The PDK used here is IHP SG13G2 with a modified .lib file: the timing, capacitance and power values were changed, while the .lef, .gds and wire RC files are unchanged. All results below are for the modified .lib, and differ from what the original PDK gives.

--- config.mk ---
export PLATFORM = ihp-sg13g2
export DESIGN_NAME = onchip_ram_loader
export DESIGN_NICKNAME = d
export VERILOG_FILES = /design/src/rtl/j68_mem_pkg.sv /design/src/rtl/loader_pack.sv /design/src/rtl/onchip_ram_loader.sv
export SDC_FILE = /design/constraint.sdc
export NUM_CORES = 1
export LEC_CHECK = 0
export BUFFER_PORTS_ARGS = -buffer_cell sg13g2_buf_2
export CAP_MARGIN = 40
export CORE_ASPECT_RATIO = 2
export CORE_UTILIZATION = 35
export CTS_BUF_LIST = sg13g2_buf_4
export CTS_CLUSTER_SIZE = 4
export DETAILED_ROUTE_END_ITERATION = 6
export LIB_FILES = /design/modified/sg13g2_stdcell_typ_1p20V_25C.lib
export SKIP_CTS_REPAIR_TIMING = 1
export SLEW_MARGIN = 20
export SYNTH_ARGS = -nofsm -noshare
export SYNTH_HDL_FRONTEND = slang
export SYNTH_SLANG_ARGS = --single-unit
--- constraint.sdc ---
create_clock -name clock -period 2 [get_ports clock]
set_clock_uncertainty 0.2 [all_clocks]
set_input_delay 0.1 -clock clock [delete_from_list [all_inputs] [get_ports clock]]
set_output_delay 0.1 -clock clock [all_outputs]
set_load 0.01 [all_outputs]
--- src/rtl/j68_mem_pkg.sv ---
// Shared definitions for the on-chip RAM boot loader.
//   loader_state_t : FSM state encoding (VERIFY is only reachable when
//                    LOADER_VERIFY_EN is defined)
//   LANE_*         : RAM byte-enable patterns, bit 1 = data[15:8] (even byte)
//   clamp_len      : limits a requested image length to the RAM size
package j68_mem_pkg;

    typedef enum logic [1:0] {
        ST_IDLE   = 2'd0,
        ST_LOAD   = 2'd1,
        ST_VERIFY = 2'd2,
        ST_DONE   = 2'd3
    } loader_state_t;

    localparam logic [1:0] LANE_HI = 2'b10;
    localparam logic [1:0] LANE_LO = 2'b01;
    localparam logic [1:0] LANE_W  = 2'b11;

    function automatic int unsigned clamp_len(input int unsigned len,
                                              input int unsigned addr_width);
        int unsigned max_len;
        max_len = 32'd1 << addr_width;
        return (len > max_len) ? max_len : len;
    endfunction

endpackage

--- src/rtl/loader_pack.sv ---
// Byte-to-word packer for the boot loader.
// Big-endian: the even byte of each pair goes to data[15:8]. A write pulse
// is produced the cycle after the odd byte (or a trailing even byte of an
// odd-length image) is accepted. Between writes the address register can be
// loaded with a read address for readback.
// Ports:
//   clock, reset_n     : clock, async active-low reset
//   clear              : restart the byte pointer at 0 (load start)
//   accept, data_in    : byte handshake completed this cycle, and its value
//   last               : the accepted byte is the final byte of the image
//   rd_en, rd_addr     : load a read address when no byte is accepted
//   ram_wren/byteena/address/data : registered RAM write interface
import j68_mem_pkg::*;

module loader_pack #(
    parameter int ADDR_WIDTH = 12
) (
    input  logic                  clock,
    input  logic                  reset_n,
    input  logic                  clear,
    input  logic                  accept,
    input  logic                  last,
    input  logic [7:0]            data_in,
    input  logic                  rd_en,
    input  logic [ADDR_WIDTH-2:0] rd_addr,
    output logic                  ram_wren,
    output logic [1:0]            ram_byteena,
    output logic [ADDR_WIDTH-2:0] ram_address,
    output logic [15:0]           ram_data
);

    localparam logic [ADDR_WIDTH-1:0] PTR_ONE = 1;

    logic [ADDR_WIDTH-1:0] ptr;
    logic [7:0]            stage;

    always_ff @(posedge clock or negedge reset_n) begin
        if (!reset_n) begin
            ptr         <= '0;
            stage       <= '0;
            ram_wren    <= 1'b0;
            ram_byteena <= '0;
            ram_address <= '0;
            ram_data    <= '0;
        end else begin
            // write strobe and lanes are single-cycle
            ram_wren    <= 1'b0;
            ram_byteena <= '0;
            if (clear) begin
                ptr <= '0;
            end else if (accept) begin
                ptr <= ptr + PTR_ONE;
                if (!ptr[0]) begin
                    stage <= data_in;
                    if (last) begin
                        ram_wren    <= 1'b1;
                        ram_byteena <= LANE_HI;
                        ram_address <= ptr[ADDR_WIDTH-1:1];
                        ram_data    <= {data_in, 8'h00};
                    end
                end else begin
                    ram_wren    <= 1'b1;
                    ram_byteena <= LANE_W;
                    ram_address <= ptr[ADDR_WIDTH-1:1];
                    ram_data    <= {stage, data_in};
                end
            end else if (rd_en) begin
                ram_address <= rd_addr;
            end
        end
    end

endmodule

--- src/rtl/onchip_ram_loader.sv ---
// Boot-time loader for the 16-bit on-chip RAM of the J68 core.
// Takes a big-endian byte stream (valid/ready), writes it from word 0 and
// holds the CPU in reset until the image is in place. Keeps a 16-bit
// additive checksum of the image.
// Optional build macro: LOADER_VERIFY_EN adds a readback pass that sums the
// written lanes and flags a mismatch against the checksum on 'error'.
// Ports:
//   clock, reset_n          : clock, async active-low reset
//   start, length           : load request (IDLE only) and image size in bytes
//   s_valid, s_data, s_ready: byte stream handshake
//   ram_wren/byteena/address/data, ram_q : single-port RAM interface
//   busy, cpu_hold, done    : status, CPU reset request, completion pulse
//   checksum, error         : image sum mod 2^16, readback mismatch
//
// state     | meaning
// ----------+---------------------------------------------------------
// ST_IDLE   | waiting for start
// ST_LOAD   | accepting bytes, writing words
// ST_VERIFY | reading back written words (LOADER_VERIFY_EN only)
// ST_DONE   | one cycle; done pulses on the following cycle
import j68_mem_pkg::*;

module onchip_ram_loader #(
    parameter int ADDR_WIDTH = 12
) (
    input  logic                  clock,
    input  logic                  reset_n,
    input  logic                  start,
    input  logic [ADDR_WIDTH:0]   length,
    input  logic                  s_valid,
    input  logic [7:0]            s_data,
    output logic                  s_ready,
    output logic                  ram_wren,
    output logic [1:0]            ram_byteena,
    output logic [ADDR_WIDTH-2:0] ram_address,
    output logic [15:0]           ram_data,
    input  logic [15:0]           ram_q,
    output logic                  busy,
    output logic                  cpu_hold,
    output logic                  done,
    output logic [15:0]           checksum,
    output logic                  error
);

    localparam logic [ADDR_WIDTH:0] REM_ONE = 1;

`ifdef LOADER_VERIFY_EN
    localparam loader_state_t LOAD_EXIT = ST_VERIFY;
`else
    localparam loader_state_t LOAD_EXIT = ST_DONE;
`endif

    loader_state_t         state, next_state;
    logic [ADDR_WIDTH:0]   remaining;
    logic [ADDR_WIDTH:0]   len_clamped;
    logic                  start_ok;
    logic                  accept;
    logic                  last_byte;
    logic                  verify_done;
    logic                  rd_en;
    logic [ADDR_WIDTH-2:0] rd_addr;
    logic                  busy_nx;
    logic                  done_nx;

    assign len_clamped = (ADDR_WIDTH+1)'(clamp_len(32'(length), ADDR_WIDTH));
    assign start_ok    = (state == ST_IDLE) && start;
    assign s_ready     = (state == ST_LOAD) && (remaining != '0);
    assign accept      = s_valid && s_ready;
    assign last_byte   = accept && (remaining == REM_ONE);

    always_ff @(posedge clock or negedge reset_n) begin
        if (!reset_n) state <= ST_IDLE;
        else          state <= next_state;
    end

    always_comb begin
        next_state = state;
        case (state)
            ST_IDLE:   if (start) next_state = (len_clamped == '0) ? ST_DONE : ST_LOAD;
            ST_LOAD:   if (last_byte) next_state = LOAD_EXIT;
            ST_VERIFY: if (verify_done) next_state = ST_DONE;
            ST_DONE:   next_state = ST_IDLE;
            default:   next_state = ST_IDLE;
        endcase
    end

    always_comb begin
        busy_nx = (next_state != ST_IDLE);
        done_nx = (state == ST_DONE);
    end

    always_ff @(posedge clock or negedge reset_n) begin
        if (!reset_n) begin
            busy     <= 1'b0;
            done     <= 1'b0;
            cpu_hold <= 1'b1;
        end else begin
            busy <= busy_nx;
            done <= done_nx;
            if (start_ok)     cpu_hold <= 1'b1;
            else if (done_nx) cpu_hold <= 1'b0;
        end
    end

    always_ff @(posedge clock or negedge reset_n) begin
        if (!reset_n) begin
            remaining <= '0;
            checksum  <= '0;
        end else if (start_ok) begin
            remaining <= len_clamped;
            checksum  <= '0;
        end else if (accept) begin
            remaining <= remaining - REM_ONE;
            checksum  <= checksum + {8'h00, s_data};
        end
    end

    loader_pack #(.ADDR_WIDTH(ADDR_WIDTH)) u_pack (
        .clock       (clock),
        .reset_n     (reset_n),
        .clear       (start_ok),
        .accept      (accept),
        .last        (last_byte),
        .data_in     (s_data),
        .rd_en       (rd_en),
        .rd_addr     (rd_addr),
        .ram_wren    (ram_wren),
        .ram_byteena (ram_byteena),
        .ram_address (ram_address),
        .ram_data    (ram_data)
    );

`ifdef LOADER_VERIFY_EN
    localparam logic [ADDR_WIDTH-1:0] WORD_ONE = 1;

    logic [ADDR_WIDTH:0]   len_q;
    logic [ADDR_WIDTH-1:0] words;
    logic [ADDR_WIDTH-1:0] issued;
    logic                  issue_last;
    logic                  addr_vld, addr_last;
    logic                  q_vld, q_last;
    logic [15:0]           vsum, lane_sum, vsum_next;

    assign words      = len_q[ADDR_WIDTH:1] + {{(ADDR_WIDTH-1){1'b0}}, len_q[0]};
    assign issue_last = (issued == words - WORD_ONE);
    assign rd_en      = (state == ST_VERIFY) && (issued != words);
    assign rd_addr    = issued[ADDR_WIDTH-2:0];
    // Leave VERIFY as the last address goes out; its data is summed while
    // in DONE so error settles on the same edge that raises done.
    assign verify_done = addr_vld && addr_last;
    // trailing word of an odd-length image only has its upper lane written
    assign lane_sum  = {8'h00, ram_q[15:8]} +
                       ((q_last && len_q[0]) ? 16'h0000 : {8'h00, ram_q[7:0]});
    assign vsum_next = vsum + lane_sum;

    always_ff @(posedge clock or negedge reset_n) begin
        if (!reset_n) begin
            len_q     <= '0;
            issued    <= '0;
            addr_vld  <= 1'b0;
            addr_last <= 1'b0;
            q_vld     <= 1'b0;
            q_last    <= 1'b0;
            vsum      <= '0;
            error     <= 1'b0;
        end else if (start_ok) begin
            len_q     <= len_clamped;
            issued    <= '0;
            addr_vld  <= 1'b0;
            addr_last <= 1'b0;
            q_vld     <= 1'b0;
            q_last    <= 1'b0;
            vsum      <= '0;
            error     <= 1'b0;
        end else begin
            addr_vld  <= rd_en;
            addr_last <= rd_en && issue_last;
            q_vld     <= addr_vld;
            q_last    <= addr_last;
            if (rd_en) issued <= issued + WORD_ONE;
            if (q_vld) vsum <= vsum_next;
            if (q_vld && q_last && (vsum_next != checksum)) error <= 1'b1;
        end
    end
`else
    logic unused_q;

    assign unused_q    = ^ram_q;
    assign rd_en       = 1'b0;
    assign rd_addr     = '0;
    assign verify_done = 1'b0;
    assign error       = 1'b0;
`endif

endmodule

--- ihp-sg13g2_excerpts/config.mk ---
# From ihp-sg13g2/config.mk (excerpt)
# A value set with ?= is a default, which the design's own settings replace.
export DONT_USE_CELLS += \
sg13g2_lgcp_1 \
sg13g2_sighold \
sg13g2_slgcp_1 \
sg13g2_dfrbp_2
export IO_PLACER_V ?= Metal2
export IO_PLACER_H ?= Metal3
export MIN_ROUTING_LAYER    ?= Metal2
export MAX_ROUTING_LAYER    ?= Metal5
--- ihp-sg13g2_excerpts/tech.lef ---
# From ihp-sg13g2/lef/sg13g2_tech.lef (excerpt)
LAYER Metal2
  TYPE ROUTING ;
  DIRECTION VERTICAL ;
  PITCH 0.48 ;
  WIDTH 0.20 ;
END Metal2
LAYER Metal3
  TYPE ROUTING ;
  DIRECTION HORIZONTAL ;
  PITCH 0.42 ;
  WIDTH 0.20 ;
END Metal3
LAYER Metal4
  TYPE ROUTING ;
  DIRECTION VERTICAL ;
  PITCH 0.48 ;
  WIDTH 0.20 ;
END Metal4
LAYER Metal5
  TYPE ROUTING ;
  DIRECTION HORIZONTAL ;
  PITCH 0.42 ;
  WIDTH 0.20 ;
END Metal5
# From ihp-sg13g2/lef/sg13g2_stdcell.lef (excerpt)
SITE CoreSite
  CLASS CORE ;
  SIZE 0.48 BY 3.78 ;
END CoreSite
--- ihp-sg13g2_excerpts/setRC.tcl ---
# From ihp-sg13g2/setRC.tcl (excerpt)
# Resistance in kohm and capacitance in pF, per um of wire. Final timing uses extracted values instead.
set_layer_rc -layer Metal2 -resistance 2.53519E-03 -capacitance 1.69121E-04
set_layer_rc -layer Metal3 -resistance 1.54329E-03 -capacitance 1.82832E-04
set_layer_rc -layer Metal4 -resistance 6.31424E-04 -capacitance 1.66454E-04
set_layer_rc -layer Metal5 -resistance 6.84051E-04 -capacitance 8.57431E-05
set_wire_rc -signal -resistance 2.07259E-03 -capacitance 1.73072E-04
set_wire_rc -clock -resistance 2.48603E-03 -capacitance 1.44812E-04
--- ihp-sg13g2_excerpts/modified/cells.lib ---
/* Modified .lib (not the original IHP SG13G2 values) */
/* An excerpt, not the whole library; the values are the modified ones that the flow read. Cells:
   for some kinds of gate, the type with the most instances after synthesis of run 1. It also covers
   part of the worst setup path after synthesis of run 1. Delay tables are given for some arcs of
   that path, cut to the rows and columns near its slews and loads. Of an arc's conditions, only
   those that set its delay on the path are kept. The other tables are samples, cut to their first
   index points. Everything else is left out. */
/* /design/modified/sg13g2_stdcell_typ_1p20V_25C.lib (modified) */
library (sg13g2_stdcell_typ_1p20V_25C) {
  delay_model : table_lookup;
  capacitive_load_unit (1,pf);
  leakage_power_unit : "1pW";
  time_unit : "1ns";
  voltage_unit : "1V";
  input_threshold_pct_fall : 50;
  input_threshold_pct_rise : 50;
  nom_voltage : 1.2;
  output_threshold_pct_fall : 50;
  output_threshold_pct_rise : 50;
  slew_lower_threshold_pct_fall : 20;
  slew_lower_threshold_pct_rise : 20;
  slew_upper_threshold_pct_fall : 80;
  slew_upper_threshold_pct_rise : 80;
  power_lut_template (POWER_7x7ds1) {
    variable_1 : input_transition_time;
    variable_2 : total_output_net_capacitance;
  }
  lu_table_template (TIMING_DELAY_7x7ds1) {
    variable_1 : input_net_transition;
    variable_2 : total_output_net_capacitance;
  }
  power_lut_template (passive_POWER_7x1ds1) {
    variable_1 : input_transition_time;
  }
  cell (sg13g2_a21oi_1) {
    area : 9.072;
    cell_leakage_power : 185.453;
    pin (Y) {
      direction : "output";
      function : "!((A1*A2)+B1)";
      internal_power () {
        related_pin : "B1";
        rise_power (POWER_7x7ds1) {
          index_1 ("0.0186, 0.0966");
          index_2 ("0.001, 0.0234");
          values ( \
            "0.00231502, 0.00277691", \
            "0.00225366, 0.00252001" \
          );
        }
      }
    }
    pin (A1) {
      direction : "input";
      capacitance : 0.00295364;
    }
    pin (A2) {
      direction : "input";
      capacitance : 0.0029885;
    }
    pin (B1) {
      direction : "input";
      capacitance : 0.00282072;
    }
  }
  cell (sg13g2_a221oi_1) {
    area : 14.5152;
    pin (Y) {
      direction : "output";
      function : "!((A1*A2)+(B1*B2)+C1)";
      timing () {
        related_pin : "A1";
        timing_sense : negative_unate;
        timing_type : combinational;
        when : "(A2 * B1 * !B2 * !C1)";
        cell_rise (TIMING_DELAY_7x7ds1) {
          index_1 ("0.0186, 0.0966");
          index_2 ("0.001, 0.0234");
          values ( \
            "0.131352, 0.378041", \
            "0.166219, 0.415494" \
          );
        }
      }
    }
    pin (A1) {
      direction : "input";
      capacitance : 0.00290722;
    }
    pin (A2) {
      direction : "input";
      capacitance : 0.00294242;
    }
    pin (B1) {
      direction : "input";
      capacitance : 0.00286604;
    }
    pin (B2) {
      direction : "input";
      capacitance : 0.00296018;
    }
    pin (C1) {
      direction : "input";
      capacitance : 0.00279878;
    }
  }
  cell (sg13g2_a22oi_1) {
    area : 10.8486;
    pin (Y) {
      direction : "output";
      function : "!((A1*A2)+(B1*B2))";
      timing () {
        related_pin : "A2";
        timing_sense : negative_unate;
        timing_type : combinational;
        when : "(A1 * B1)";
        cell_fall (TIMING_DELAY_7x7ds1) {
          index_1 ("0.0966, 0.174, 0.3294");
          index_2 ("0.001, 0.0234");
          values ( \
            "0.0966425, 0.222241", \
            "0.121904, 0.262413", \
            "0.158002, 0.328845" \
          );
        }
      }
    }
    pin (A1) {
      direction : "input";
      capacitance : 0.00304154;
    }
    pin (A2) {
      direction : "input";
      capacitance : 0.00303378;
    }
    pin (B1) {
      direction : "input";
      capacitance : 0.00297711;
    }
    pin (B2) {
      direction : "input";
      capacitance : 0.00295508;
    }
  }
  cell (sg13g2_and2_1) {
    area : 9.072;
    cell_leakage_power : 203.663;
    pin (X) {
      direction : "output";
      function : "(A*B)";
      timing () {
        related_pin : "A";
        timing_sense : positive_unate;
        timing_type : combinational;
        cell_rise (TIMING_DELAY_7x7ds1) {
          index_1 ("0.0186, 0.0966, 0.174");
          index_2 ("0.001, 0.0234, 0.039");
          values ( \
            "0.0649715, 0.13238, 0.175209", \
            "0.0965175, 0.16488, 0.207635", \
            "0.117219, 0.186391, 0.229367" \
          );
        }
      }
    }
    pin (A) {
      direction : "input";
      capacitance : 0.00185607;
    }
    pin (B) {
      direction : "input";
      capacitance : 0.00185137;
    }
  }
  cell (sg13g2_buf_1) {
    area : 7.2576;
    cell_leakage_power : 261.451;
    pin (X) {
      direction : "output";
      function : "A";
      timing () {
        related_pin : "A";
        timing_sense : positive_unate;
        timing_type : combinational;
        cell_rise (TIMING_DELAY_7x7ds1) {
          index_1 ("0.0186, 0.0966, 0.174");
          index_2 ("0.001, 0.0234");
          values ( \
            "0.0606351, 0.140684", \
            "0.101229, 0.182058", \
            "0.126621, 0.20835" \
          );
        }
      }
    }
    pin (A) {
      direction : "input";
      capacitance : 0.00228602;
    }
  }
  cell (sg13g2_dfrbpq_1) {
    area : 48.9888;
    cell_leakage_power : 1036.35;
    pin (Q) {
      direction : "output";
      function : "IQ";
      timing () {
        related_pin : "CLK";
        timing_sense : non_unate;
        timing_type : rising_edge;
        cell_rise (TIMING_DELAY_7x7ds1) {
          index_1 ("0.0186, 0.0966");
          index_2 ("0.001, 0.0234");
          values ( \
            "0.184448, 0.261436", \
            "0.228782, 0.306448" \
          );
        }
      }
    }
    pin (CLK) {
      direction : "input";
      capacitance : 0.00207726;
      internal_power () {
        rise_power (passive_POWER_7x1ds1) {
          index_1 ("0.0186, 0.0966, 0.174");
          values ( \
            "0.013698, 0.013219, 0.0132518" \
          );
        }
      }
    }
    pin (D) {
      direction : "input";
      capacitance : 0.00106471;
    }
    pin (RESET_B) {
      direction : "input";
      capacitance : 0.00381499;
    }
    ff (IQ,IQN) {
      clear : "RESET_B'";
      clocked_on : "CLK";
      next_state : "D";
    }
  }
  cell (sg13g2_inv_1) {
    area : 5.4432;
    cell_leakage_power : 80.0141;
    pin (Y) {
      direction : "output";
      function : "!(A)";
      timing () {
        related_pin : "A";
        timing_sense : negative_unate;
        timing_type : combinational;
        cell_rise (TIMING_DELAY_7x7ds1) {
          index_1 ("0.0186, 0.0966, 0.174");
          index_2 ("0.001, 0.0234");
          values ( \
            "0.0281736, 0.116309", \
            "0.0545718, 0.174509", \
            "0.0677592, 0.220611" \
          );
        }
      }
    }
    pin (A) {
      direction : "input";
      capacitance : 0.0031542;
    }
  }
  cell (sg13g2_mux2_1) {
    area : 18.144;
    cell_leakage_power : 546.873;
    pin (X) {
      direction : "output";
      function : "(!S*A0)+(S*A1)";
      timing () {
        related_pin : "A0";
        timing_sense : positive_unate;
        timing_type : combinational;
        cell_rise (TIMING_DELAY_7x7ds1) {
          index_1 ("0.0186, 0.0966");
          index_2 ("0.001, 0.0234");
          values ( \
            "0.0824283, 0.156109", \
            "0.119481, 0.193509" \
          );
        }
      }
    }
    pin (A0) {
      direction : "input";
      capacitance : 0.00264152;
    }
    pin (A1) {
      direction : "input";
      capacitance : 0.00274038;
    }
    pin (S) {
      direction : "input";
      capacitance : 0.00479779;
    }
  }
  cell (sg13g2_nand2_1) {
    area : 7.2576;
    cell_leakage_power : 139.742;
    pin (Y) {
      direction : "output";
      function : "!(A*B)";
      timing () {
        related_pin : "A";
        timing_sense : negative_unate;
        timing_type : combinational;
        cell_rise (TIMING_DELAY_7x7ds1) {
          index_1 ("0.0186, 0.0966");
          index_2 ("0.001, 0.0234, 0.039");
          values ( \
            "0.0193103, 0.0738313, 0.110582", \
            "0.0371498, 0.110086, 0.148147" \
          );
        }
      }
    }
    pin (A) {
      direction : "input";
      capacitance : 0.0031168;
    }
    pin (B) {
      direction : "input";
      capacitance : 0.00321637;
    }
  }
  cell (sg13g2_nor2_1) {
    area : 7.2576;
    cell_leakage_power : 190.724;
    pin (Y) {
      direction : "output";
      function : "!(A+B)";
      timing () {
        related_pin : "A";
        timing_sense : negative_unate;
        timing_type : combinational;
        cell_rise (TIMING_DELAY_7x7ds1) {
          index_1 ("0.0186, 0.0966");
          index_2 ("0.001, 0.0234, 0.039");
          values ( \
            "0.0474011, 0.195396, 0.296846", \
            "0.07414, 0.230565, 0.332357" \
          );
        }
      }
      internal_power () {
        related_pin : "B";
        rise_power (POWER_7x7ds1) {
          index_1 ("0.0186, 0.0966");
          index_2 ("0.001, 0.0234, 0.039");
          values ( \
            "0.00214703, 0.00254861, 0.00255102", \
            "0.00206685, 0.00230515, 0.00233929" \
          );
        }
      }
    }
    pin (A) {
      direction : "input";
      capacitance : 0.0026758;
    }
    pin (B) {
      direction : "input";
      capacitance : 0.00256877;
    }
  }
  cell (sg13g2_o21ai_1) {
    area : 9.072;
    cell_leakage_power : 303.936;
    pin (Y) {
      direction : "output";
      function : "!((A1+A2)*B1)";
      timing () {
        related_pin : "A1";
        timing_sense : negative_unate;
        timing_type : combinational;
        cell_fall (TIMING_DELAY_7x7ds1) {
          index_1 ("0.174, 0.3294");
          index_2 ("0.001, 0.0234, 0.039");
          values ( \
            "0.111459, 0.25581, 0.339826", \
            "0.138223, 0.315641, 0.409139" \
          );
        }
      }
    }
    pin (A1) {
      direction : "input";
      capacitance : 0.00323669;
    }
    pin (A2) {
      direction : "input";
      capacitance : 0.00320698;
    }
    pin (B1) {
      direction : "input";
      capacitance : 0.00308124;
    }
  }
  cell (sg13g2_or3_2) {
    area : 14.5152;
    cell_leakage_power : 320.324;
    pin (X) {
      direction : "output";
      function : "(A+B+C)";
      timing () {
        related_pin : "B";
        timing_sense : positive_unate;
        timing_type : combinational;
        cell_fall (TIMING_DELAY_7x7ds1) {
          index_1 ("0.0186, 0.0966");
          index_2 ("0.001, 0.0468, 0.078");
          values ( \
            "0.17361, 0.27092, 0.314387", \
            "0.204317, 0.301978, 0.345976" \
          );
        }
      }
    }
    pin (A) {
      direction : "input";
      capacitance : 0.00268912;
    }
    pin (B) {
      direction : "input";
      capacitance : 0.0026224;
    }
    pin (C) {
      direction : "input";
      capacitance : 0.00249258;
    }
  }
  cell (sg13g2_tielo) {
    area : 7.2576;
    cell_leakage_power : 110.49;
    pin (L_LO) {
      direction : "output";
      function : "0";
    }
  }
  cell (sg13g2_xnor2_1) {
    area : 14.5152;
    cell_leakage_power : 362.267;
    pin (Y) {
      direction : "output";
      function : "!(A^B)";
      timing () {
        related_pin : "A";
        timing_sense : non_unate;
        timing_type : combinational;
        cell_rise (TIMING_DELAY_7x7ds1) {
          index_1 ("0.0186, 0.0966, 0.174");
          index_2 ("0.001, 0.0234");
          values ( \
            "0.0652753, 0.223698", \
            "0.0983254, 0.2623", \
            "0.118857, 0.29564" \
          );
        }
      }
    }
    pin (A) {
      direction : "input";
      capacitance : 0.00455365;
    }
    pin (B) {
      direction : "input";
      capacitance : 0.00412153;
    }
  }
}
The following results are with the modified .lib, not the original.
== Use of the excerpt's cells after synthesis of run 1 ==
Cells by type
  dfrbpq_1: number 83, total area 4066.1 um2
  nor2_1: number 54, total area 391.9 um2
  a21oi_1: number 43, total area 390.1 um2
  nand2_1: number 28, total area 203.2 um2
  o21ai_1: number 24, total area 217.7 um2
  inv_1: number 24, total area 130.6 um2
  mux2_1: number 20, total area 362.9 um2
  and2_1: number 19, total area 172.4 um2
  xnor2_1: number 17, total area 246.8 um2
  a22oi_1: number 15, total area 162.7 um2
  buf_1: number 15, total area 108.9 um2
  a221oi_1: number 2, total area 29.0 um2
  or3_2: number 1, total area 14.5 um2
  tielo: number 1, total area 7.3 um2
  other types (23): number 93, total area 1110.4 um2
  all cells: number 439, total area 7614.5 um2

== Slew, load and delay along the worst setup path after synthesis of run 1 ==
OpenSTA, ideal clock, no wires.
Launch
  path type: register to register
  launch clock arrival: 0.0000 ns
Arc by arc
  dfrbpq_1: pins CLK->Q, transitions rise->rise, slew at the input 0.0000 ns, load 0.0230 pF, arc delay 0.2494 ns, arrival at the output 0.2494 ns
  a22oi_1: pins A2->Y, transitions rise->fall, slew at the input 0.1199 ns, load 0.0053 pF, arc delay 0.1292 ns, arrival at the output 0.3785 ns
  or3_2: pins B->X, transitions fall->fall, slew at the input 0.0826 ns, load 0.0078 pF, arc delay 0.2133 ns, arrival at the output 0.5918 ns
  a221oi_1: pins A1->Y, transitions fall->rise, slew at the input 0.0519 ns, load 0.0060 pF, arc delay 0.2013 ns, arrival at the output 0.7931 ns
  o21ai_1: pins A1->Y, transitions rise->fall, slew at the input 0.1775 ns, load 0.0117 pF, arc delay 0.1815 ns, arrival at the output 0.9746 ns
  a21oi_1: pins A1->Y, transitions fall->rise, slew at the input 0.1273 ns, load 0.0103 pF, arc delay 0.1695 ns, arrival at the output 1.1440 ns
  a21o_1: pins A2->X, transitions rise->rise, slew at the input 0.1465 ns, load 0.0029 pF, arc delay 0.1718 ns, arrival at the output 1.3159 ns
  a21oi_1: pins A1->Y, transitions rise->fall, slew at the input 0.0372 ns, load 0.0011 pF, arc delay 0.0575 ns, arrival at the output 1.3734 ns
End of the path
  arrival: 1.3734 ns
  data required time: 1.6453 ns
  path slack: 0.2719 ns

The following results are with the modified .lib, not the original.
==> impl_results.md, run 1 <==
* Initial Util at 36.0%
* Share of layout cells above drive strength 1 at 19.1%
* Core footprint at 0.0212 mm²
* Setup CP Type: reg -> reg
* Vias in the first global route at 3581
* CP most frequent cell: a21oi_2
* Area Growth Syn to Fin at 21.5%
* Crit Path Max Fanout at 3
* Max-fanout violation count at 1
* Cell Count, Final, Fillers Out at 602
* Reg clk slew, reported paths at 0.06 ns
* Synth Instances at around 440
* Root Driver: buf_4
* Detail Route Antenna Nets at 0
* Placed cells at 532
* Final Hold Viols at 1
* Top Ports at 92
* # DRC at 0
* Internal Dissipation at 4.52 mW
* Via count at between 3000 and 4000
* Worst VDD drop at 9780 µV
* Synth top area cells: dfrbpq_1 (53%), nor2_1 (5.1%), a21oi_1 (5.1%)
* Synth area leader: dfrbpq_1
* Synthesized net count at 480
* Leak pwr at between 1500 and 2000 nW
* Num CTS Buffers at 17
* Fin. max-slew vios at 0
* Reg-to-Reg End: checksum[15]$_DFFE_PN0P_
* Type of the tightest min-delay check: in -> reg
* Final Hold Slack at -0.00506 ns
* Via/cell ratio at 6.10
* Avg Inst Size Synth at 17.3 µm²
* Well tap count at 0
* Largest net degree at the start of global routing at 17
* Std-Cell Rows at 54
* Global-route usage over all layers at 6.52%
* Fillers at 1321
* Crit path max-delay family: compound AO/OA/AOI/OAI gates
* Critical path cell sequence: a22oi_1 > or3_2 > a221oi_1 > o21ai_1 > buf_1 > a21oi_2 > a21o_1 > a21oi_2
* Antenna violations before repair at 0
* Die H at 244 µm
* I/O Buffers at 74
* GP Congestion at 0.501
* RSZ-0062 raised after global routing: yes
* WL/cell at 26.6 µm
* Starting DRT DRC Count at 239
* Clock period minus final worst setup slack at 1.94 ns
* DP HPWL at roughly 12000 µm
* Synth top area share at 53.4%
* Net Sw Power at 1.27 mW
* Top_reg_cell synth: dfrbpq_1
* Die ar. at 0.0339 mm²
* Clock buffer depth at 2
* Pwr dens at between 600 and 700 mW/mm²
* Synthesized area at 0.00762 mm²
* Worst slew pin tran at 0.315 ns
* Final #Nets at 632
* Worst r2r src: checksum[1]$_DFFE_PN0P_
* Multi-input gate area at 0.00312 mm²
* Worst slew margin at about 87%
* Sw Ratio at between 20% and 30%
* Max Cap Violations at 0
* TritonCTS Sinks at 83
* Final global-route overflow total at 0
* FF-to-FF path depth at 8
* Slowest cell on crit path: a221oi_1
* Synth Warn # at 1
* Share of total power in sequential cells at 68.2%
* Critical path arrival at about 2 ns
* Crit path largest cell delay at 0.28 ns
* Register bit total from synthesis at 83
* Buf/Inv on CP at 1
* Seq. cell area at roughly 0.004 mm²
* Hold Startpoint: length[5]
* Logic pwr share at approximately a fifth
* Failing checks: negative hold slack, max-fanout violations
* Startpoint Class: flop
* Fmax at 515 MHz
* Crit. End Element: flop
* H-tree levels at 4
* Ant. Diodes at 0
* Worst path required time at 2.02 ns
* R2R setup slack at ~0.058 ns
* Die W at 139 µm
* Seq/Total Area, Yosys at 53.4%
* Hold endpoint: state[1]$_DFF_PN0_
* Synth cell types at 37
* Worst hold stages at 6
* DR pass1 iterations at 5
* Status: finished, violations left
* Global-route wire length before repair at 24400 µm
* CTS tree: done
* Endpoints failing setup at 0
* Final worst path period share at 97.1%
* Clock share of power at 10.8%
* Worst skew pair latency at 0.37 ns
* Total Wirelength at 16000 µm
==> kinds of logic (layout without fill, tap and decap cells) <==
logic type                after synthesis  count (layout)  share of synthesized area (%)
and+or+nand+nor                       158             158                           17.9
AOI/OAI and AO/OA                      98              98                           12.9
DFF                                    83              83                           53.4
buffers and inverters                  52             215                           5.72
xor gates and xnor gates               26              26                           4.96
muxes                                  21              21                           5.03
other                                   1               1                         0.0953
==> final cells by class <==
type                       instances  share of cell area [%]
timing repair buffer             160                    17.3
clock buffer                      17                    2.67
sequential                        83                    44.0
clock inverter                    13                   0.765
inverter                          25                    1.49
multi-input combinational        303                    33.7
tie                                1                  0.0784
==> how the worst max path moves through the flow <==
stage	startpoint	end	slack (ns)	depth (start not counted)
floorplan	checksum[1]$_DFFE_PN0P_	checksum[15]$_DFFE_PN0P_	0.27	7
CTS	checksum[1]$_DFFE_PN0P_	checksum[15]$_DFFE_PN0P_	-0.05	7
global placement	checksum[1]$_DFFE_PN0P_	checksum[15]$_DFFE_PN0P_	0.02	7
detailed placement	checksum[1]$_DFFE_PN0P_	checksum[15]$_DFFE_PN0P_	-0.02	7
finish	checksum[1]$_DFFE_PN0P_	checksum[15]$_DFFE_PN0P_	0.06	8
global route	checksum[1]$_DFFE_PN0P_	checksum[15]$_DFFE_PN0P_	-0.07	8
==> metal layers <==
layer   global-route usage (%)  wire [µm]
Metal2                    18.3       8840
Metal3                    8.98       6500
Metal4                       0        686
Metal5                       0          0
==> state kept, by name, summed over array words and instances, names as in the netlist, 2 cells and up <==
register,count
checksum,16
remaining,13
state,2
u_pack.ptr,12
u_pack.ram_address,11
u_pack.ram_byteena,2
u_pack.ram_data,16
u_pack.stage,8
==> worst min-delay path: stages <==
cell and delay (ns):
buf_2 0.07, nor4_1 0.06, nand3_1 0.08, nor3_1 0.06
o21ai_1 0.11, o21ai_1 0.05
==> through the flow <==
step                util [%]  setup WS [ns]  setup TNS, ns  total power, mW  area [µm²]
floorplan                  -          0.272              0             4.62        7620
global placement        39.5         0.0244              0             5.07        8360
detailed placement      39.5        -0.0177        -0.0177             5.13        8360
CTS                     41.0        -0.0483        -0.0522             5.74        8680
global route            43.7        -0.0686         -0.324             6.06        9260
finish                  43.7         0.0582              0             5.79        9260
==> layout by cell type, fill, tap and decap left out, types with 2 or more instances in the layout <==
| cell | instances |
|---|---|
| dlygate4sd3_1 | 28 |
| nor2b_1 | 3 |
| a221oi_1 | 2 |
| nand3b_1 | 2 |
| a21o_1 | 11 |
| o21ai_1 | 24 |
| nand2_2 | 2 |
| buf_1 | 50 |
| dfrbpq_2 | 2 |
| nand2_1 | 28 |
| nor2_1 | 54 |
| buf_2 | 78 |
| mux2_1 | 20 |
| dfrbpq_1 | 81 |
| a21oi_2 | 4 |
| nor3_1 | 10 |
| nand3_1 | 19 |
| xor2_1 | 9 |
| and3_1 | 2 |
| inv_1 | 37 |
| buf_4 | 19 |
| and2_1 | 19 |
| nor3_2 | 2 |
| nor4_1 | 5 |
| a22oi_1 | 15 |
| a21oi_1 | 41 |
| buf_8 | 2 |
| xnor2_1 | 17 |
| nand4_1 | 5 |
==> synthesized netlist by cell type, types with 2 or more instances <==
cell and number:
nand3b_1 2, xor2_1 9, dfrbpq_1 83, o21ai_1 24
nand2_1 28, nor3_1 10, and2_1 19, a221oi_1 2
a21oi_2 2, a21o_1 12, nor2_1 54, a22oi_1 15
buf_1 15, nand4_1 5, xnor2_1 17, nand3_1 19
buf_8 4, buf_2 4, nor4_1 5, nor3_2 2
nor2b_1 3, and3_1 2, mux2_1 20, inv_1 24
a21oi_1 43, nand2_2 2, buf_4 4
==> power by group through the flow <==
stage | clock [mW] | combinational (mW) | sequential, mW
global placement | 0 | 1.11 | 3.96
floorplan | 0 | 0.663 | 3.96
CTS | 0.652 | 1.15 | 3.95
finish | 0.626 | 1.21 | 3.95
global route | 0.720 | 1.35 | 3.99
detailed placement | 0 | 1.14 | 3.99
Note: power is estimated with default switching activity, not from simulation.
==> inputs of run 2 (changes only) <==
--- a/config.mk
+++ b/config.mk
@@ -13,6 +13,7 @@
 export CTS_CLUSTER_SIZE = 4
 export DETAILED_ROUTE_END_ITERATION = 6
 export LIB_FILES = /design/modified/sg13g2_stdcell_typ_1p20V_25C.lib
+export REMOVE_ABC_BUFFERS = 1
 export SKIP_CTS_REPAIR_TIMING = 1
 export SLEW_MARGIN = 20
 export SYNTH_ARGS = -nofsm -noshare
The following results are with the modified .lib, not the original.
==> impl_results.md, run 2 (synthesis gave the netlist of run 1 again) <==
* Area Growth Syn to Fin at 20.0%
* Die ar. at 0.0339 mm² (unchanged)
* WL/cell at 26.4 µm (-0.77%)
* Antenna violations before repair at 0 (unchanged)
* Crit Path Max Fanout at 6 (+3)
* Total Wirelength at 15600 µm (-2.4%)
* Detail Route Antenna Nets at 0 (unchanged)
* FF-to-FF path depth at 7 (-1)
* Initial Util at 36.0% (unchanged)
* Worst slew pin tran at 0.280 ns (-0.0347 ns)
* Clock share of power at 10.8% (about the same)
* Max-fanout violation count at 1 (unchanged)
* Leak pwr at 1540 nW (+0.88%)
* Global-route wire length before repair at 24200 µm (-0.62%)
* Fillers at 1321 (unchanged)
* TritonCTS Sinks at 83 (unchanged)
* Largest net degree at the start of global routing at 17 (unchanged)
* Core Util, Final at 43.2% (-0.56 points)
* Vias in the first global route at 3601 (+0.56%)
* Worst path required time at 2.02 ns (about the same)
* Fmax at 506 MHz (-1.8%)
* Clock buffer depth at 2 (unchanged)
* Failing checks: max-fanout violations
* # DRC at 0 (unchanged)
* Via count at 3563 (-2.9%)
* Std-Cell Rows at 54 (unchanged)
* Die H at 244 µm (unchanged)
* Top Registers: checksum x16, u_pack.ram_data x16, remaining x13
* Final global-route overflow total at 0 (unchanged)
* Final #Nets at 622 (-1.6%)
* Pwr dens at 627 mW/mm² (+0.31%)
* Final Hold Viols at 0 (-1)
* Net Sw Power at 1.24 mW (-2.5%)
* Via/cell ratio at 6.02 (-1.3%)
* Well tap count at 0 (unchanged)
* Crit. End Element: flop
* Root Driver: buf_4
* Reg clk slew, reported paths at 0.05 ns (about the same)
* R2R setup slack at 0.03 ns (-0.03 ns)
* Fin. max-slew vios at 0 (unchanged)
* RSZ-0062 raised after global routing: yes
* Top Ports at 92 (unchanged)
* Most common cell after layout, fill and taps aside: dfrbpq_1
* Endpoints failing setup at 0 (unchanged)
* Setup CP Type: in -> reg
* Starting DRT DRC Count at 198 (-17%)
* I/O Buffers at 74 (unchanged)
* Startpoint Class: input port
* Max Cap Violations at 0 (unchanged)
* Ant. Diodes at 0 (unchanged)
* Die W at 139 µm (unchanged)
* Placed cells at 535 (+0.56%)
* DP HPWL at 12100 µm (-1.2%)
* DR pass1 iterations at 4 (-1)
* Num CTS Buffers at 17 (unchanged)
* Share of total power in sequential cells at 68.8% (+0.6 points)
* GP Congestion at 0.525 (+4.8%)
* Internal Dissipation at 4.49 mW (-0.55%)
* Most frequent cells in the layout: dfrbpq_1 (81), buf_2 (79), nor2_1 (54), a21oi_1 (43), buf_1 (42)
* H-tree levels at 4 (unchanged)
* Worst skew pair latency at 0.37 ns (about the same)
* Worst VDD drop at 7500 µV (-23%)
* CTS tree: done
* Logic pwr share at 20.4% (-0.6 points)
* Reg-to-Reg End: checksum[15]$_DFFE_PN0P_
* Worst slew margin at 88.8% (+1.4 points)
* Type of the tightest min-delay check: in -> async
* Cell Count, Final, Fillers Out at 592 (-1.7%)
* Core footprint at 0.0212 mm² (unchanged)
* Clock period minus final worst setup slack at 1.98 ns (+0.0349 ns)
* Status: finished, violations left
* Sw Ratio at 21.6% (-0.33 points)
* Share of layout cells above drive strength 1 at 19.3% (+0.15 points)
* Global-route usage over all layers at 6.52% (about the same)
* Final worst path period share at 98.8% (+1.7 points)
* Critical path arrival at 1.99 ns (+0.03 ns)
* Worst r2r src: checksum[1]$_DFFE_PN0P_
[run 2: worst max-delay path by stage]
stage / start / to / slack (ns)
after global placement: s_data[1] / checksum[15]$_DFFE_PN0P_ / 0.05
final: s_data[2] / checksum[15]$_DFFE_PN0P_ / 0.02
after detailed placement: s_data[1] / checksum[15]$_DFFE_PN0P_ / 0.03
after CTS: checksum[1]$_DFFE_PN0P_ / checksum[15]$_DFFE_PN0P_ / 0.01
after floorplan: remaining[2]$_DFFE_PN0P_ / u_pack.ram_data[10]$_DFFE_PN0P_ / 0.02
after global routing: checksum[1]$_DFFE_PN0P_ / checksum[13]$_DFFE_PN0P_ / -0.05
[run 2: per-layer routing]
| layer | wire, µm | global-route usage [%] | vias up |
|---|---|---|---|
| Metal5 | 0 | 0 | - |
| Metal4 | 446 | 0.179 | 0 |
| Metal3 | 6700 | 9.80 | 77 |
| Metal2 | 8490 | 17.0 | 1619 |
| Metal1 | - | - | 1867 |
[run 2: worst max-delay path, cell delays in order]
cell           delay (ns)
dlygate4sd3_1        0.44
buf_2                0.15
nor2_1               0.06
or3_2                0.21
a221oi_1             0.30
o21ai_1              0.25
a21oi_1              0.23
a21o_1               0.19
a21oi_1              0.06
[run 2: final cells by class]
type                    count  area (µm²)  share of cell area [%]
clock buffers              17         247                    2.70
clock inverters            13        70.8                   0.774
inverters                  25         138                    1.51
repair buffers            150        1500                    16.4
flip-flops and latches     83        4070                    44.5
multi-input cells         303        3110                    34.0
tie cells                   1        7.26                  0.0794
[run 2: per-stage QoR]
step                power, mW  worst slack [ns]  TNS [ns]  hold slack [ns]  area [µm²]
finish                   5.73            0.0233         0           0.0209        9140
global route             6.02           -0.0483    -0.149           0.0183        9140
CTS                      5.74            0.0124         0           -0.295        8710
detailed placement       5.13            0.0293         0            0.110        8390
global placement         5.08            0.0504         0            0.106        8390
floorplan                4.59            0.0247         0          0.00436        7320
[run 2: power by group through the flow]
| stage | clock network [mW] | registers (mW) | logic (mW) |
|---|---|---|---|
| after floorplan | 0 | 3.97 | 0.623 |
| after global placement | 0 | 3.96 | 1.12 |
| after detailed placement | 0 | 3.98 | 1.15 |
| after CTS | 0.645 | 3.94 | 1.16 |
| after global routing | 0.712 | 3.99 | 1.32 |
| final | 0.620 | 3.94 | 1.17 |
==> inputs of run 3 (changes only) <==
--- a/config.mk
+++ b/config.mk
@@ -13,6 +13,7 @@
 export CTS_CLUSTER_SIZE = 4
 export DETAILED_ROUTE_END_ITERATION = 6
 export LIB_FILES = /design/modified/sg13g2_stdcell_typ_1p20V_25C.lib
+export RECOVER_POWER = 50
 export REMOVE_ABC_BUFFERS = 1
 export SKIP_CTS_REPAIR_TIMING = 1
 export SLEW_MARGIN = 20
The following results are with the modified .lib, not the original.
==> impl_results.md, run 3 (synthesis gave the netlist of run 1 again) <==
* Status: finished, violations left
* Failing checks: max-fanout violations
* Final #Nets at 622 (unchanged)
* H-tree levels at 4 (unchanged)
* DP HPWL at 12100 µm (unchanged)
* RSZ-0062 raised after global routing: yes
* CTS tree: done
* Type of the tightest min-delay check: in -> async
* Ant. Diodes at 0 (unchanged)
* Multi-input gate area at 0.00311 mm² (unchanged)
* Fillers at 1324 (+0.23%)
* I/O Buffers at 74 (unchanged)
* Global-route wire length before repair at 24200 µm (unchanged)
* Largest net degree at the start of global routing at 17 (unchanged)
* Worst VDD drop at 7480 µV (-0.33%)
* Final worst path period share at 98.8% (about the same)
* Max Cap Violations at 0 (unchanged)
* Share of layout cells above drive strength 1 at 15.9% (-3.4 points)
* Worst slew margin at 88.8% (about the same)
* Std-Cell Rows at 54 (unchanged)
* Starting DRT DRC Count at 205 (+3.5%)
* Critical path arrival at 1.99 ns (about the same)
* Metal2 Use GR at 17.0% (unchanged)
* Metal4 global-route usage at 0.179% (unchanged)
* Global-route usage over all layers at 6.52% (unchanged)
* TritonCTS Sinks at 83 (unchanged)
* Antenna violations before repair at 0 (unchanged)
* Pwr dens at 627 mW/mm² (about the same)
* Leak pwr at 1540 nW (+0.11%)
* Die W at 139 µm (unchanged)
* Placed cells at 535 (unchanged)
* Most common cell after layout, fill and taps aside: dfrbpq_1
* FF-to-FF path depth at 7 (unchanged)
* Reg clk slew, reported paths at 0.05 ns (about the same)
* Final global-route overflow total at 0 (unchanged)
* Fin. max-slew vios at 0 (unchanged)
* Crit. End Element: flop
* GRT busiest layer: Metal2
* Setup CP Type: reg -> reg
* Max-fanout violation count at 1 (unchanged)
* Initial Util at 36.0% (unchanged)
* # DRC at 0 (unchanged)
* Metal3 GRT Util at 9.80% (unchanged)
* Detail Route Antenna Nets at 0 (unchanged)
* GP Congestion at 0.525 (unchanged)
* Top Ports at 92 (unchanged)
* Die H at 244 µm (unchanged)
* Vias in the first global route at 3601 (unchanged)
* WL/cell at 26.3 µm (-0.29%)
* Total Wirelength at 15600 µm (-0.29%)
* Core footprint at 0.0212 mm² (unchanged)
* Fmax at 506 MHz (about the same)
* DR pass1 iterations at 4 (unchanged)
* Most frequent cells in the layout: dfrbpq_1 (81), buf_1 (62), buf_2 (59), nor2_1 (54), a21oi_1 (43)
* Well tap count at 0 (unchanged)
* Cell Count, Final, Fillers Out at 592 (unchanged)
* Startpoint Class: flop
* Worst r2r src: checksum[1]$_DFFE_PN0P_
* R2R setup slack at 0.02 ns (about the same)
* Via count at 3555 (-0.22%)
* Clock period minus final worst setup slack at 1.98 ns (-0.00116 ns)
* Worst slew pin tran at 0.282 ns (+0.00132 ns)
* Top Registers: checksum x16, u_pack.ram_data x16, remaining x13
* Crit Path Max Fanout at 3 (-3)
* Endpoints failing setup at 0 (unchanged)
* Total power at 5.71 mW (-0.39%)
* Seq. cell area at 0.00407 mm² (unchanged)
* Die ar. at 0.0339 mm² (unchanged)
* Worst path required time at 2.02 ns (about the same)
* Reg-to-Reg End: checksum[15]$_DFFE_PN0P_
* Clock buffer depth at 2 (unchanged)
* Root Driver: buf_4
* Area Growth Syn to Fin at 19.5%
* Num CTS Buffers at 17 (unchanged)
* Via/cell ratio at 6.01 (-0.22%)
* Worst skew pair latency at 0.37 ns (about the same)
* Final Hold Viols at 0 (unchanged)
==> run 3: changes by cell type in the layout (fill, tap and decap cells not counted) <==
cell / change
buf_2: -20
buf_1: +20
==> run 3: routing by layer <==
layer	wire length, µm	up-vias
Metal5	0	-
Metal4	583	0
Metal3	6660	95
Metal2	8350	1595
Metal1	-	1865
==> run 3: worst max-delay path by stage <==
stage	start	end	slack, ns
5_1_grt	checksum[1]$_DFFE_PN0P_	checksum[13]$_DFFE_PN0P_	-0.05
6_report	checksum[1]$_DFFE_PN0P_	checksum[15]$_DFFE_PN0P_	0.02
3_5_place_dp	s_data[1]	checksum[15]$_DFFE_PN0P_	0.03
2_1_floorplan	remaining[2]$_DFFE_PN0P_	u_pack.ram_data[10]$_DFFE_PN0P_	0.02
4_1_cts	checksum[1]$_DFFE_PN0P_	checksum[15]$_DFFE_PN0P_	0.01
3_3_place_gp	s_data[1]	checksum[15]$_DFFE_PN0P_	0.05
==> run 3: layout make-up <==
type,instances,share of cell area [%]
flip-flops and latches,83,44.7
multi-input cells,303,34.2
repair buffers,150,16.0
clock buffers,17,2.71
inverters,25,1.52
clock inverters,13,0.778
tie cells,1,0.0797
==> run 3: power breakdown <==
part,internal (mW),switching [mW],total [mW]
Sequential,3.66,0.283,3.94
Combinational,0.544,0.607,1.15
Clock,0.275,0.342,0.618
Total,4.47,1.23,5.71
==> run 3: through the flow <==
step	hold slack, ns	setup WS, ns	TNS (ns)	utilization [%]	area, µm²
2_1_floorplan	0.00436	0.0247	0	-	7320
3_3_place_gp	0.106	0.0504	0	39.6	8390
4_1_cts	-0.295	0.0124	0	41.1	8710
6_report	0.0105	0.0244	0	43.0	9100
5_1_grt	0.0183	-0.0483	-0.149	43.0	9100
3_5_place_dp	0.110	0.0293	0	39.6	8390
==> run 3: critical path, cell delays in order (launching register included) <==
cell and delay, ns:
dfrbpq_2 0.24, a22oi_1 0.11, or3_2 0.24, a221oi_1 0.31, o21ai_1 0.25, a21oi_1 0.23
a21o_1 0.19, a21oi_1 0.06
